## config.mk

```make
export PLATFORM = ihp-sg13g2
export DESIGN_NAME = viterbi_tbu_gen
export DESIGN_NICKNAME = d
export VERILOG_FILES = /design/src/rtl/viterbi_pkg.sv /design/src/rtl/viterbi_tbu_argmin.sv /design/src/rtl/viterbi_tbu_gen.sv
export SDC_FILE = /design/constraint.sdc
export NUM_CORES = 1
export LEC_CHECK = 0
export BUFFER_PORTS_ARGS = -buffer_cell sg13g2_buf_2
export CORE_ASPECT_RATIO = 0.8
export CORE_MARGIN = 30
export CORE_UTILIZATION = 40
export CTS_BUF_LIST = sg13g2_buf_16
export DETAILED_ROUTE_END_ITERATION = 6
export GPL_ROUTABILITY_DRIVEN = 0
export PLACE_DENSITY = 0.54
export SYNTH_ARGS = -nofsm -noshare
export SYNTH_HDL_FRONTEND = slang
export SYNTH_SLANG_ARGS = --single-unit
```

## constraint.sdc

```tcl
create_clock -name clk -period 2.1 [get_ports clk]
set_input_delay 0.315 -clock clk [delete_from_list [all_inputs] [get_ports clk]]
set_output_delay 0.315 -clock clk [all_outputs]
set_load 0.005 [all_outputs]
```

## src/rtl/viterbi_pkg.sv

```systemverilog
// Shared types and sizing helpers for the parametrised Viterbi traceback unit.
package viterbi_pkg;

    localparam int K_MIN = 3;
    localparam int K_MAX = 9;

    typedef enum logic [1:0] {
        WARM  = 2'd0,
        READY = 2'd1,
        TRACE = 2'd2
    } tbu_state_t;

    function automatic int num_states(input int k);
        return int'(32'd1 << (k - 1));
    endfunction

    function automatic int state_width(input int k);
        return k - 1;
    endfunction

endpackage

```

## src/rtl/viterbi_tbu_argmin.sv

```systemverilog
// Combinational NS-way unsigned minimum-index tree; on a tie the lower state index wins.
module viterbi_tbu_argmin #(
    parameter int NS       = 4,
    parameter int SW       = 2,
    parameter int PM_WIDTH = 8
) (
    input  logic [NS*PM_WIDTH-1:0] i_pm,
    output logic [SW-1:0]          o_idx
);

    logic [PM_WIDTH-1:0] w_val [SW+1][NS];
    logic [SW-1:0]       w_idx [SW+1][NS];

    // Pairwise reduction, one level per state bit; the left (lower-index) node keeps ties
    always_comb begin
        for (int l = 0; l <= SW; l++) begin
            for (int n = 0; n < NS; n++) begin
                w_val[l][n] = '0;
                w_idx[l][n] = '0;
            end
        end
        for (int n = 0; n < NS; n++) begin
            w_val[0][n] = i_pm[n*PM_WIDTH +: PM_WIDTH];
            w_idx[0][n] = SW'(n);
        end
        for (int l = 1; l <= SW; l++) begin
            for (int n = 0; n < (NS >> l); n++) begin
                if (w_val[l-1][2*n+1] < w_val[l-1][2*n]) begin
                    w_val[l][n] = w_val[l-1][2*n+1];
                    w_idx[l][n] = w_idx[l-1][2*n+1];
                end else begin
                    w_val[l][n] = w_val[l-1][2*n];
                    w_idx[l][n] = w_idx[l-1][2*n];
                end
            end
        end
        o_idx = w_idx[SW][0];
    end

endmodule

```

## src/rtl/viterbi_tbu_gen.sv

```systemverilog
// Generic-K Viterbi traceback unit: survivor ring buffer, argmin start-state search
// and a serial traceback that emits one decoded bit per accepted stage.
module viterbi_tbu_gen
    import viterbi_pkg::*;
#(
    parameter int K          = 3,
    parameter int TBL        = 15,
    parameter int PM_WIDTH   = 8,
    parameter bit ZERO_START = 1'b0
) (
    input  logic                             clk,
    input  logic                             rst_n,
    input  logic                             valid_i,
    input  logic [num_states(K)-1:0]          dec_i,
    input  logic [num_states(K)*PM_WIDTH-1:0] pm_i,
    output logic                             busy_o,
    output logic                             data_serial_o,
    output logic                             valid_serial_o,
    output logic                             overflow_o
);

    localparam int NS = num_states(K);
    localparam int SW = state_width(K);
    localparam int AW = (TBL > 1) ? $clog2(TBL) : 1;
    localparam int CW = $clog2(TBL + 1);
    localparam logic [AW-1:0] LAST_ADDR = AW'(TBL - 1);
    localparam logic [CW-1:0] FILL_LAST = CW'(TBL - 1);
    localparam logic [CW-1:0] CNT_LAST  = CW'(TBL);

    if ((K < K_MIN) || (K > K_MAX) || (TBL < 2)) begin : g_param_check
        $error("viterbi_tbu_gen: K must be in 3..9 and TBL at least 2");
    end

    tbu_state_t       r_fsm;
    tbu_state_t       w_fsm_nxt;
    logic [NS-1:0]    r_mem [TBL];
    logic [NS-1:0]    r_rd_word;
    logic [AW-1:0]    r_wr_ptr;
    logic [AW-1:0]    r_rd_ptr;
    logic [CW-1:0]    r_fill;
    logic [CW-1:0]    r_cnt;
    logic [SW-1:0]    r_tb_state;
    logic [SW-1:0]    w_tb_start;
    logic [SW-1:0]    w_tb_nxt;
    logic [SW-1:0]    w_argmin_idx;
    logic             w_accept;
    logic             w_trigger;
    logic             w_warm_done;
    logic             w_tracing;
    logic             w_step;
    logic             w_final;
    logic             w_dec_bit;
    logic             w_out_bit;
    logic             r_busy;
    logic             r_valid_serial;
    logic             r_data_serial;
    logic             r_overflow;

    viterbi_tbu_argmin #(
        .NS       (NS),
        .SW       (SW),
        .PM_WIDTH (PM_WIDTH)
    ) u_argmin (
        .i_pm  (pm_i),
        .o_idx (w_argmin_idx)
    );

    // FSM state register
    always_ff @(posedge clk or negedge rst_n) begin
        if (!rst_n) begin
            r_fsm <= WARM;
        end else begin
            r_fsm <= w_fsm_nxt;
        end
    end

    // FSM next-state logic
    always_comb begin
        w_fsm_nxt = r_fsm;
        case (r_fsm)
            WARM:    w_fsm_nxt = w_warm_done ? READY : WARM;
            READY:   w_fsm_nxt = w_trigger ? TRACE : READY;
            TRACE:   w_fsm_nxt = w_final ? READY : TRACE;
            default: w_fsm_nxt = WARM;
        endcase
    end

    // FSM output decode plus one traceback step on the registered survivor word
    always_comb begin
        w_accept    = valid_i & ~r_busy;
        w_tracing   = (r_fsm == TRACE);
        w_warm_done = w_accept & (r_fsm == WARM) & (r_fill == FILL_LAST);
        w_trigger   = w_accept & (r_fsm == READY);
        w_step      = w_tracing & (r_cnt != '0);
        w_final     = w_tracing & (r_cnt == CNT_LAST);
        w_dec_bit   = r_rd_word[r_tb_state];
        w_out_bit   = r_tb_state[SW-1];
        w_tb_nxt    = {r_tb_state[SW-2:0], w_dec_bit};
        if (ZERO_START) begin
            w_tb_start = '0;
        end else begin
            w_tb_start = w_argmin_idx;
        end
    end

    // Survivor RAM: write on accept, registered read while tracing (contents never reset)
    always_ff @(posedge clk) begin
        if (w_accept) begin
            r_mem[r_wr_ptr] <= dec_i;
        end
        if (w_tracing) begin
            r_rd_word <= r_mem[r_rd_ptr];
        end
    end

    // Fill count, ring pointers and traceback cycle counter
    always_ff @(posedge clk or negedge rst_n) begin
        if (!rst_n) begin
            r_fill   <= '0;
            r_wr_ptr <= '0;
            r_rd_ptr <= '0;
            r_cnt    <= '0;
        end else begin
            if (w_accept && (r_fsm == WARM)) begin
                r_fill <= r_fill + CW'(1);
            end
            if (w_accept) begin
                r_wr_ptr <= (r_wr_ptr == LAST_ADDR) ? '0 : r_wr_ptr + AW'(1);
            end
            // The first read targets the slot being written on the trigger edge
            if (w_trigger) begin
                r_rd_ptr <= r_wr_ptr;
            end else if (w_tracing) begin
                r_rd_ptr <= (r_rd_ptr == '0) ? LAST_ADDR : r_rd_ptr - AW'(1);
            end
            if (w_trigger) begin
                r_cnt <= '0;
            end else if (w_tracing) begin
                r_cnt <= r_cnt + CW'(1);
            end
        end
    end

    // Traceback state and registered outputs
    always_ff @(posedge clk or negedge rst_n) begin
        if (!rst_n) begin
            r_tb_state     <= '0;
            r_busy         <= 1'b0;
            r_valid_serial <= 1'b0;
            r_data_serial  <= 1'b0;
            r_overflow     <= 1'b0;
        end else begin
            if (w_trigger) begin
                r_tb_state <= w_tb_start;
            end else if (w_step) begin
                r_tb_state <= w_tb_nxt;
            end
            if (w_trigger) begin
                r_busy <= 1'b1;
            end else if (w_final) begin
                r_busy <= 1'b0;
            end
            r_valid_serial <= w_final;
            if (w_final) begin
                r_data_serial <= w_out_bit;
            end
            if (valid_i && r_busy) begin
                r_overflow <= 1'b1;
            end
        end
    end

    assign busy_o         = r_busy;
    assign data_serial_o  = r_data_serial;
    assign valid_serial_o = r_valid_serial;
    assign overflow_o     = r_overflow;

endmodule

```

==> summary.md, run 1 <==
| Metric | Value |
|---|---|
| Top post-synthesis cells by area | `dfrbpq_1 (50%), mux2_1 (15%), mux4_1 (7.0%), o21ai_1 (3.8%), nand2_1 (2.5%)` |
| Complex-gate fraction of the synthesized area | `9.55%` |
| Worst Tran Pin Value | `0.486 ns` |
| Arr. time, crit path | `1.98 ns` |
| Well tap count | `0` |
| Max-Cap Viols | `0` |
| Via count | `3424` |
| Violated checks | `max-fanout violations` |
| Clock Path Buffers | `2` |
| Yosys cell types | `35` |
| Num CTS Buffers | `17` |
| Hold Vio Cnt, Final | `0` |
| DR DRC count | `0` |
| CTS tree | `built` |
| Cell row count | `34` |
| Clock root buffer | `buf_16` |
| WL final | `15700 um` |
| Gr usage total | `approximately 5.0%` |
| # resized after CTS | `0` |
| Fin util | `48.7%` |
| CTS H-tree depth | `4` |
| Synth Register Bits | `approximately 90` |
| CTS sink cnt | `between 80 and 90` |
| HP Class | `flop to flop` |
| Worst Setup Path Type | `primary input to flop` |
| Slew HR | `approximately four fifths` |
| Most common cell after layout, fill and taps aside | `dfrbpq_1` |
| Vias in the first global route | `3755` |
| Initial DRC count | `between 100 and 150` |
| Ratio of cells with drive above 1 in the final layout | `12.5%` |
| Worst setup EP type | `flop` |
| CTS clk-pin slew, worst paths | `0.02 ns` |
| Gate Count Post-Synth | `446` |
| DRT Metal2 WL | `8300 um` |
| Top FF cell, synth | `dfrbpq_1` |
| Max Slew Vio Count | `0` |
| Syn Std Cell Area | `around 8700 um^2` |
| RSZ-0062 raised after global routing | `false` |
| Largest net degree at the start of global routing | `17` |
| DIE AREA | `43100 um^2` |
| ANT cells | `0` |
| Pwr Density | `650 nW/um^2` |
| Worst vdd ir | `8.25 mV` |
| Skew-Pair Late Insertion Delay | `0.22 ns` |
| Post-synthesis simple-gate area fraction | `approximately 12%` |
| Num ports | `between 40 and 50` |
| Combinational family with the most area after synthesis | `multiplexers` |
| Starting density of the core | `41.1%` |
| Clk_skew | `0.00825 ns` |
| First-pass DRT Iterations | `4` |
| Wire per inst | `27.5 um` |
| Fill cells | `1213` |
| TNS Setup | `0 ns` |
| Metal3 routed WL | `just over 7000 um` |
| Wire length on Metal4 | `between 150 and 200 um` |
| Min cycle time layout | `1.90 ns` |
| Initial antenna violation count | `0` |
| Grt ovf | `0` |
| Result of the run | `finished with violations` |
| Fin nets | `603` |
| Post-synthesis mux area share | `a little under a quarter` |
| Placeable core area | `21100 um^2` |
| First-pass GRT wire length | `25000 um` |
| Setup Buffers After CTS | `0` |
| Final setup fails | `0` |
| YS warnings | `1` |
| Max Freq | `525 MHz` |
| Area grow syn2layout | `18.5%` |
| Final worst-path cycle share | `90.7%` |
| Post-CTS Hold Fix Bufs | `0` |
| HPWL Detailed | `12400 um` |
| Worst-path fanout max | `8` |
| Die height | `192 um` |
| Max-fanout violation count | `1` |
| Area leader, netlist | `dfrbpq_1` |
| Syn_area_per_cell | `19.5 um^2` |
| Post-synthesis xor/xnor area fraction | `1.17%` |
| Static leakage | `between 700 and 800 nW` |
| Critical Path RT | `2.17 ns` |
| Die span in x | `about 220 um` |
| Commonest non-fill, non-tap cells in the layout | `dfrbpq_1 (88), mux2_1 (72), tiehi (64)` |
| Seq/Total Area, Yosys | `roughly half` |
| Vias per cell | `around 6.0` |
| Worst Setup Start Kind | `primary input` |
| Port buffer count | `42` |
| Antenna Violating Nets Remaining | `0` |
| Synth top area share | `49.7%` |
## power by group
group	switching [W]	internal, W
Clock	0.000542	0.00118
Sequential	0.000309	0.00320
Combinational	0.000567	0.000886
## per-layer routing
layer	vias to the layer above	GRT usage, %	part of all wire, %
Metal5	-	0	0
Metal4	0	0	1.2
Metal3	43	8.45	46
Metal2	1544	12.1	53
Metal1	1837	-	-
## cell families (layout without fill, tap and decap cells)
family | after synthesis | count (layout)
simple gates | 124 | 124
mux | 90 | 90
flops | 88 | 88
compound gates | 79 | 79
buf+inv | 57 | 118
xor+xnor | 7 | 7
other cells | 1 | 64
## area by class of cell
| cell class | count | area, um^2 | area share (%) |
|---|---|---|---|
| Tie cell | 64 | 464 | 4.52 |
| Multi-Input combinational cell | 300 | 3970 | 38.6 |
| Clock buffer | 17 | 771 | 7.50 |
| Timing Repair Buffer | 67 | 582 | 5.67 |
| Clock inverter | 8 | 43.5 | 0.424 |
| Sequential cell | 88 | 4310 | 41.9 |
| Inverter | 26 | 142 | 1.38 |
## final timing paths
path / start / end / cells after the start / slack (ns)
min in group asynchronous: rst_n / valid_serial_o$_DFF_PN0_ / 1 / 0.30
worst min-delay path: overflow_o$_DFFE_PN0P_ / overflow_o$_DFFE_PN0P_ / 1 / 0.28
worst max register to register: r_rd_ptr[1]$_DFFE_PN0P_ / r_rd_word[3]$_DFFE_PP_ / 5 / 0.69
worst min register to register: overflow_o$_DFFE_PN0P_ / overflow_o$_DFFE_PN0P_ / 1 / 0.28
worst max-delay path: pm_i[24] / r_tb_state[0]$_DFFE_PN0P_ / 12 / 0.20
max in group asynchronous: rst_n / r_rd_ptr[0]$_DFFE_PN0P_ / 3 / 1.28
## flip-flops by register name (all words and copies together), names as in the netlist, 2 cells and up
register	count
r_mem	60
r_rd_word	4
r_wr_ptr	4
r_rd_ptr	4
r_cnt	4
r_fsm	2
r_fill	4
r_tb_state	2
## per-stage QoR
step | cells | total power [W] | hold slack [ns] | setup WS (ns) | instance area, um^2
final | 570 | 0.00668 | 0.281 | 0.195 | 10300
after floorplan | 509 | 0.00463 | 0.260 | 0.277 | 9140
after global placement | 545 | 0.00497 | 0.271 | 0.0474 | 9470
after global routing | 570 | 0.00698 | 0.277 | 0.0494 | 10300
after CTS | 570 | 0.00674 | 0.276 | 0.236 | 10300
after detailed placement | 545 | 0.00499 | 0.278 | 0.0152 | 9470
## synth_stat cells (4+ instances only)
| library cell | number |
|---|---|
| nand2b_1 | 16 |
| nor2_1 | 20 |
| a21oi_1 | 16 |
| nor2b_1 | 13 |
| nand2_1 | 30 |
| and2_1 | 5 |
| o21ai_1 | 36 |
| nand3_1 | 10 |
| nor4_1 | 6 |
| mux4_1 | 16 |
| a221oi_1 | 11 |
| a21o_1 | 7 |
| a22oi_1 | 6 |
| nor3_1 | 12 |
| dfrbpq_1 | 88 |
| inv_1 | 26 |
| buf_1 | 27 |
| xor2_1 | 4 |
| mux2_1 | 72 |
## worst max-delay path, stage by stage
cell      delay [ns]
buf_2           0.06
nand2b_2        0.11
a221oi_1        0.15
a221oi_1        0.13
o21ai_1         0.17
a21o_2          0.21
nand2_2         0.11
a221oi_1        0.20
a221oi_1        0.14
nand3b_1        0.15
and2_1          0.11
a221oi_1        0.13
(Power assumes the default switching activity.)
==> run 2, diff against run 1 <==
--- a/config.mk
+++ b/config.mk
@@ -8,11 +8,12 @@
 export BUFFER_PORTS_ARGS = -buffer_cell sg13g2_buf_2
 export CORE_ASPECT_RATIO = 0.8
 export CORE_MARGIN = 30
-export CORE_UTILIZATION = 40
+export CORE_UTILIZATION = 45
 export CTS_BUF_LIST = sg13g2_buf_16
 export DETAILED_ROUTE_END_ITERATION = 6
 export GPL_ROUTABILITY_DRIVEN = 0
-export PLACE_DENSITY = 0.54
+export PLACE_DENSITY = 0.6
+export REMOVE_ABC_BUFFERS = 1
 export SYNTH_ARGS = -nofsm -noshare
 export SYNTH_HDL_FRONTEND = slang
 export SYNTH_SLANG_ARGS = --single-unit
==> run 2 against run 1 <==
The run still ends with max-fanout violations unresolved. Clock skew is 0.0060 ns lower. Maximum frequency is 2.4% higher. Setup slack better by 0.044 ns. Sequential power hardly changed. Worst hold slack worse by 0.0036 ns. Non-clock buffer count is 1 higher. Utilization is 6.2 points higher. Via count is 1.2% higher. Wire length is 2.3% lower. Combinational power hardly changed. Die area is 8.0% lower. Final cell count is 0.18% higher. Highest routed layer unchanged.
==> summary.md, run 2 (synthesis gave the netlist of run 1 again) <==
| Metric | Value |
|---|---|
| Max-fanout violation count | `1` |
| Via count | `3464` |
| Metal2 Resource Use GR | `11.8%` |
| Initial antenna violation count | `0` |
| Static leakage | `586 nW` |
| Well tap count | `0` |
| Number of flip-flops in the largest register | `60` |
| Reg2reg end | `r_mem[11][2]$_DFFE_PP_` |
| Die span in x | `215 um` |
| Port buffer count | `42` |
| Ratio of cells with drive above 1 in the final layout | `12.1%` |
| WL final | `between 15000 and 20000 um` |
| GR peak layer | `Metal2` |
| Worst Setup Path Type | `primary input to flop` |
| Area of the multi-input gates | `3970 um^2` |
| Post-CTS Hold Fix Bufs | `0` |
| CTS sink cnt | `88` |
| Critical Path RT | `between 2 and 2.5 ns` |
| Largest net degree at the start of global routing | `17` |
| Gr usage total | `5.26%` |
| First-pass DRT Iterations | `4` |
| Sequential Power Share | `~53%` |
| Clk_skew | `~0.0023 ns` |
| R2R Setup Slk | `0.73 ns` |
| Fin cells | `571` |
| ANT cells | `0` |
| Combinational share of power | `between 20% and 30%` |
| Biggest register | `r_mem` |
| Violated checks | `max-fanout violations` |
| Worst Setup EP | `r_tb_state[0]$_DFFE_PN0P_` |
| Most common cell after layout, fill and taps aside | `dfrbpq_1` |
| Metal3 Track Usage GR | `9.46%` |
| Vias per cell | `between 6 and 7` |
| # resized after CTS | `0` |
| TNS Setup | `0 ns` |
| Arr. time, crit path | `1.93 ns` |
| DIE AREA | `39700 um^2` |
| Placeable core area | `18700 um^2` |
| Area grow syn2layout | `18.3%` |
| Place WS | `between 0.03 and 0.04 ns` |
| Clock root buffer | `buf_16` |
| Worst Tran Pin Value | `0.462 ns` |
| Worst Setup Start Kind | `primary input` |
| Worst vdd ir | `9.89 mV` |
| CTS clk-pin slew, worst paths | `approximately 0.02 ns` |
| Pint | `0.00526 W` |
| Fin nets | `604` |
| Antenna Violating Nets Remaining | `0` |
| Setup Buffers After CTS | `0` |
| Design Area, Final | `approximately 10000 um^2` |
| Wire per inst | `26.8 um` |
| Num CTS Buffers | `17` |
| Vias in the first global route | `~3700` |
| Initial DRC count | `158` |
| Min cycle time layout | `approximately 1.9 ns` |
| Slew HR | `81.6%` |
| HP Class | `flop to flop` |
| Worst setup EP type | `flop` |
| Fill cells | `1016` |
| Final worst slack | `0.239 ns` |
| Pwr Density | `650 nW/um^2` |
| Max Freq | `537 MHz` |
| Skew-Pair Late Insertion Delay | `0.21 ns` |
| Max Slew Vio Count | `0` |
| FF/Latch Area | `approximately 4300 um^2` |
| Cell row count | `32` |
| Final worst-path cycle share | `88.6%` |
| R2r startpoint | `busy_o$_DFFE_PN0P_` |
| Num ports | `43` |
| HPWL Detailed | `around 12000 um` |
| First-pass GRT wire length | `23600 um` |
| Result of the run | `finished with violations` |
| Clock Path Buffers | `2` |
| Hold Vio Cnt, Final | `0` |
| Power share of the clock group | `~25%` |
| Commonest non-fill, non-tap cells in the layout | `dfrbpq_1 (88), mux2_1 (72), tiehi (64)` |
| Starting density of the core | `46.4%` |
| DR DRC count | `0` |
| Metal4 usage in global routing | `0%` |
| CTS tree | `built` |
| Worst-path fanout max | `8` |
| R2R depth | `5` |
| PnR Total Power | `~0.0067 W` |
| Sw Ratio | `21.2%` |
| Dpl cells | `546` |
| Die height | `between 150 and 200 um` |
| CTS H-tree depth | `4` |
| Critical path startpoint | `pm_i[24]` |
| Final setup fails | `0` |
| Max-Cap Viols | `0` |
| Post-Place Cell Area | `9450 um^2` |
| RSZ-0062 raised after global routing | `false` |
| Switching power total | `about 0.0014 W` |
| Grt ovf | `0` |
## run 2: layout make-up
cell class | count | area share [%]
timing repair buffer | 68 | 5.57
sequential | 88 | 42.0
clock buffer | 17 | 7.51
inverter | 26 | 1.38
tie | 64 | 4.52
clock inverter | 8 | 0.424
multi-input combinational | 300 | 38.6
## run 2: routing by layer
layer	wire, um	vias to the layer above
Metal3	7380	23
Metal4	114	0
Metal5	0	-
Metal1	-	1850
Metal2	7810	1591
## run 2: through the flow
| stage | util [%] | hold WS [ns] |
|---|---|---|
| 4_1_cts | 54.9 | 0.280 |
| 5_1_grt | 54.9 | 0.283 |
| 2_1_floorplan | - | 0.260 |
| 6_report | 54.9 | 0.277 |
| 3_3_place_gp | 50.6 | 0.272 |
| 3_5_place_dp | 50.6 | 0.273 |
## run 2: power groups by stage
stage | logic [W] | registers, W | clock network [W]
2_1_floorplan | 0.00107 | 0.00350 | 0
3_3_place_gp | 0.00145 | 0.00351 | 0
3_5_place_dp | 0.00146 | 0.00353 | 0
4_1_cts | 0.00148 | 0.00351 | 0.00172
5_1_grt | 0.00159 | 0.00356 | 0.00177
6_report | 0.00147 | 0.00351 | 0.00170
## run 2: worst min path at each step
stage / slack, ns / cells after the start / endpoint / start
detailed placement: 0.27 / 1 / r_fill[2]$_DFFE_PN0P_ / r_fill[2]$_DFFE_PN0P_
global placement: 0.27 / 1 / r_fill[3]$_DFFE_PN0P_ / r_fill[3]$_DFFE_PN0P_
floorplan: 0.26 / 1 / r_fill[2]$_DFFE_PN0P_ / r_fill[2]$_DFFE_PN0P_
finish: 0.28 / 1 / r_fill[2]$_DFFE_PN0P_ / r_fill[2]$_DFFE_PN0P_
CTS: 0.28 / 1 / r_tb_state[1]$_DFFE_PN0P_ / rst_n
global route: 0.28 / 2 / overflow_o$_DFFE_PN0P_ / valid_i
## run 2: worst max-delay path: stages
cell	delay, ns
buf_2	0.06
nand2b_2	0.11
a221oi_1	0.15
a221oi_1	0.12
o21ai_1	0.17
a21o_2	0.21
nand2_2	0.11
a221oi_1	0.17
a221oi_1	0.11
nand3b_1	0.15
and2_1	0.11
a221oi_1	0.13
==> run 3, diff against run 2 <==
--- a/config.mk
+++ b/config.mk
@@ -8,11 +8,10 @@
 export BUFFER_PORTS_ARGS = -buffer_cell sg13g2_buf_2
 export CORE_ASPECT_RATIO = 0.8
 export CORE_MARGIN = 30
-export CORE_UTILIZATION = 45
+export CORE_UTILIZATION = 60
 export CTS_BUF_LIST = sg13g2_buf_16
 export DETAILED_ROUTE_END_ITERATION = 6
-export GPL_ROUTABILITY_DRIVEN = 0
-export PLACE_DENSITY = 0.6
+export PLACE_DENSITY = 0.83
 export REMOVE_ABC_BUFFERS = 1
 export SYNTH_ARGS = -nofsm -noshare
 export SYNTH_HDL_FRONTEND = slang
==> run 3 against run 2 <==
The flow still finishes with violations (max-fanout violations). Maximum frequency shrank 6.0%. Count of clock-buffer cells in the layout is the same. Total power grew 0.33%. Utilization is 17 points higher. Worst hold slack improved by 0.0036 ns. Critical path type unchanged.
==> summary.md, run 3 (synthesis gave the netlist of run 1 again) <==
| Metric | Value |
|---|---|
| Result of the run | `finished with violations` |
| Violated checks | `max-fanout violations` |
| HPWL Detailed | `12000 um` |
| Power share of the clock group | `25.2%` |
| Num ports | `43` |
| Num CTS Buffers | `17` |
| Gr usage total | `about 6.4%` |
| Static leakage | `between 300 and 400 nW` |
| Fin nets | `603` |
| Ratio of cells with drive above 1 in the final layout | `between 10% and 20%` |
| Grt ovf | `0` |
| HP Class | `flop to flop` |
| WL final | `around 16000 um` |
| Number of flip-flops in the largest register | `60` |
| ANT cells | `0` |
| Pwr Density | `between 600 and 700 nW/um^2` |
| CTS clk-pin slew, worst paths | `0.02 ns` |
| First-pass DRT Iterations | `5` |
| Starting density of the core | `approximately three fifths` |
| Die height | `168 um` |
| RD Place Congestion | `0.510` |
| Antenna Violating Nets Remaining | `0` |
| Skew-Pair Late Insertion Delay | `about 0.22 ns` |
| Via count | `3634` |
| Port buffer count | `42` |
| Dpl cells | `545` |
| Die span in x | `approximately 190 um` |
| Clk_skew | `around 0.024 ns` |
| Slowest stage cell, crit path | `o21ai_1` |
| Clock Path Buffers | `2` |
| Cells along the critical path | `buf_2 > nand2b_2 > a221oi_1 > a221oi_1 > o21ai_1 > a21oi_2 > nor2_2 > mux2_2 > a221oi_1 > nand3b_1 > and2_1 > a221oi_1` |
| Wire per inst | `~27 um` |
| CTS tree | `built` |
| Worst-path fanout max | `4` |
| # resized after CTS | `0` |
| Sw Ratio | `21.4%` |
| Fin util | `72.4%` |
| Cell row count | `28` |
| Final setup fails | `0` |
| Combinational share of power | `22.4%` |
| Vias per cell | `approximately 6.4` |
| Worst setup EP type | `flop` |
| Most common cell after layout, fill and taps aside | `dfrbpq_1` |
| DIE AREA | `32600 um^2` |
| Worst Setup Path Type | `primary input to flop` |
| DR DRC count | `0` |
| Max Freq | `505 MHz` |
| Slew HR | `82.2%` |
| Commonest non-fill, non-tap cells in the layout | `dfrbpq_1 (88), mux2_1 (72), tiehi (64)` |
| Switching power total | `0.00144 W` |
| TNS Setup | `0 ns` |
| Biggest register | `r_mem` |
| Max-Cap Viols | `0` |
| Setup Buffers After CTS | `0` |
| Post-CTS Hold Fix Bufs | `0` |
| Fin cells | `between 500 and 600` |
| Sequential Power Share | `52.4%` |
| Placeable core area | `14200 um^2` |
| Worst Setup Start Kind | `primary input` |
| CTS H-tree depth | `4` |
| Max Slew Vio Count | `0` |
| Worst Tran Pin Value | `between 0.4 and 0.5 ns` |
| Arr. time, crit path | `2.06 ns` |
| Well tap count | `0` |
| Final worst-path cycle share | `94.2%` |
| Worst vdd ir | `just over 9 mV` |
| Vias in the first global route | `3710` |
| Largest net degree at the start of global routing | `17` |
| Clock root buffer | `buf_16` |
| Most used cell, CP | `a221oi_1` |
| Area grow syn2layout | `18.3%` |
| Critical Path RT | `2.18 ns` |
| Hold Vio Cnt, Final | `0` |
| Max-fanout violation count | `1` |
| Pint | `approximately 0.0053 W` |
| Initial DRC count | `342` |
| Initial antenna violation count | `0` |
| First-pass GRT wire length | `around 24000 um` |
| Min cycle time layout | `1.98 ns` |
| Critical Path Max Stage Delay | `around 0.21 ns` |
| RSZ-0062 raised after global routing | `false` |
| CTS sink cnt | `88` |
[run 3: changes by cell type in the layout (fill, tap and decap cells not counted), sizes merged]
cell,change
buf,-1
[run 3: final cells by class]
type	count	area (um^2)
fill	592	3910
sequential	88	4310
timing repair buffer	67	564
tie	64	464
inverter	26	142
clock inverter	8	43.5
clock buffer	17	771
multi-input combinational	300	3970
[run 3: power by group through the flow]
stage | clock [W] | combinational, W | sequential [W]
floorplan | 0 | 0.00107 | 0.00350
global placement | 0 | 0.00142 | 0.00349
detailed placement | 0 | 0.00146 | 0.00352
CTS | 0.00171 | 0.00149 | 0.00350
global route | 0.00176 | 0.00160 | 0.00355
finish | 0.00169 | 0.00150 | 0.00351
[run 3: path summary, 6_finish.rpt]
kind	endpoint	slack [ns]	cells past startpoint	from
max	r_tb_state[0]$_DFFE_PN0P_	0.12	12	pm_i[24]
min	r_fill[2]$_DFFE_PN0P_	0.28	1	r_fill[2]$_DFFE_PN0P_
max reg2reg	r_mem[1][0]$_DFFE_PP_	0.65	6	busy_o$_DFFE_PN0P_
min reg2reg	r_fill[2]$_DFFE_PN0P_	0.28	1	r_fill[2]$_DFFE_PN0P_
max in group asynchronous	r_cnt[2]$_DFFE_PN0P_	1.32	3	rst_n
min in group asynchronous	busy_o$_DFFE_PN0P_	0.29	1	rst_n
[run 3: worst max-delay path, delay by kind of cell]
family                 cells  cell delay [ns]
AO/OA/AOI/OAI              6             0.99
multiplexers               1             0.21
buffers and inverters      1             0.06
AND/OR/NAND/NOR            4             0.48
[run 3: per-stage QoR]
stage	hold slack, ns	setup slack, ns	total power (W)	instance area, um^2
floorplan	0.260	0.187	0.00457	8880
global placement	0.271	0.0286	0.00491	9450
detailed placement	0.277	-0.117	0.00498	9450
CTS	0.279	0.149	0.00670	10300
global route	0.255	0.000546	0.00692	10300
finish	0.281	0.121	0.00669	10300
[run 3: layer usage]
| layer | global-route usage [%] | vias up | wire [um] | part of all wire, % |
|---|---|---|---|---|
| Metal4 | 0 | 8 | 454 | 2.9 |
| Metal2 | 16.3 | 1671 | 8460 | 55 |
| Metal3 | 9.90 | 111 | 6560 | 42 |
| Metal5 | 0 | - | 33 | 0.21 |
| Metal1 | - | 1844 | - | - |
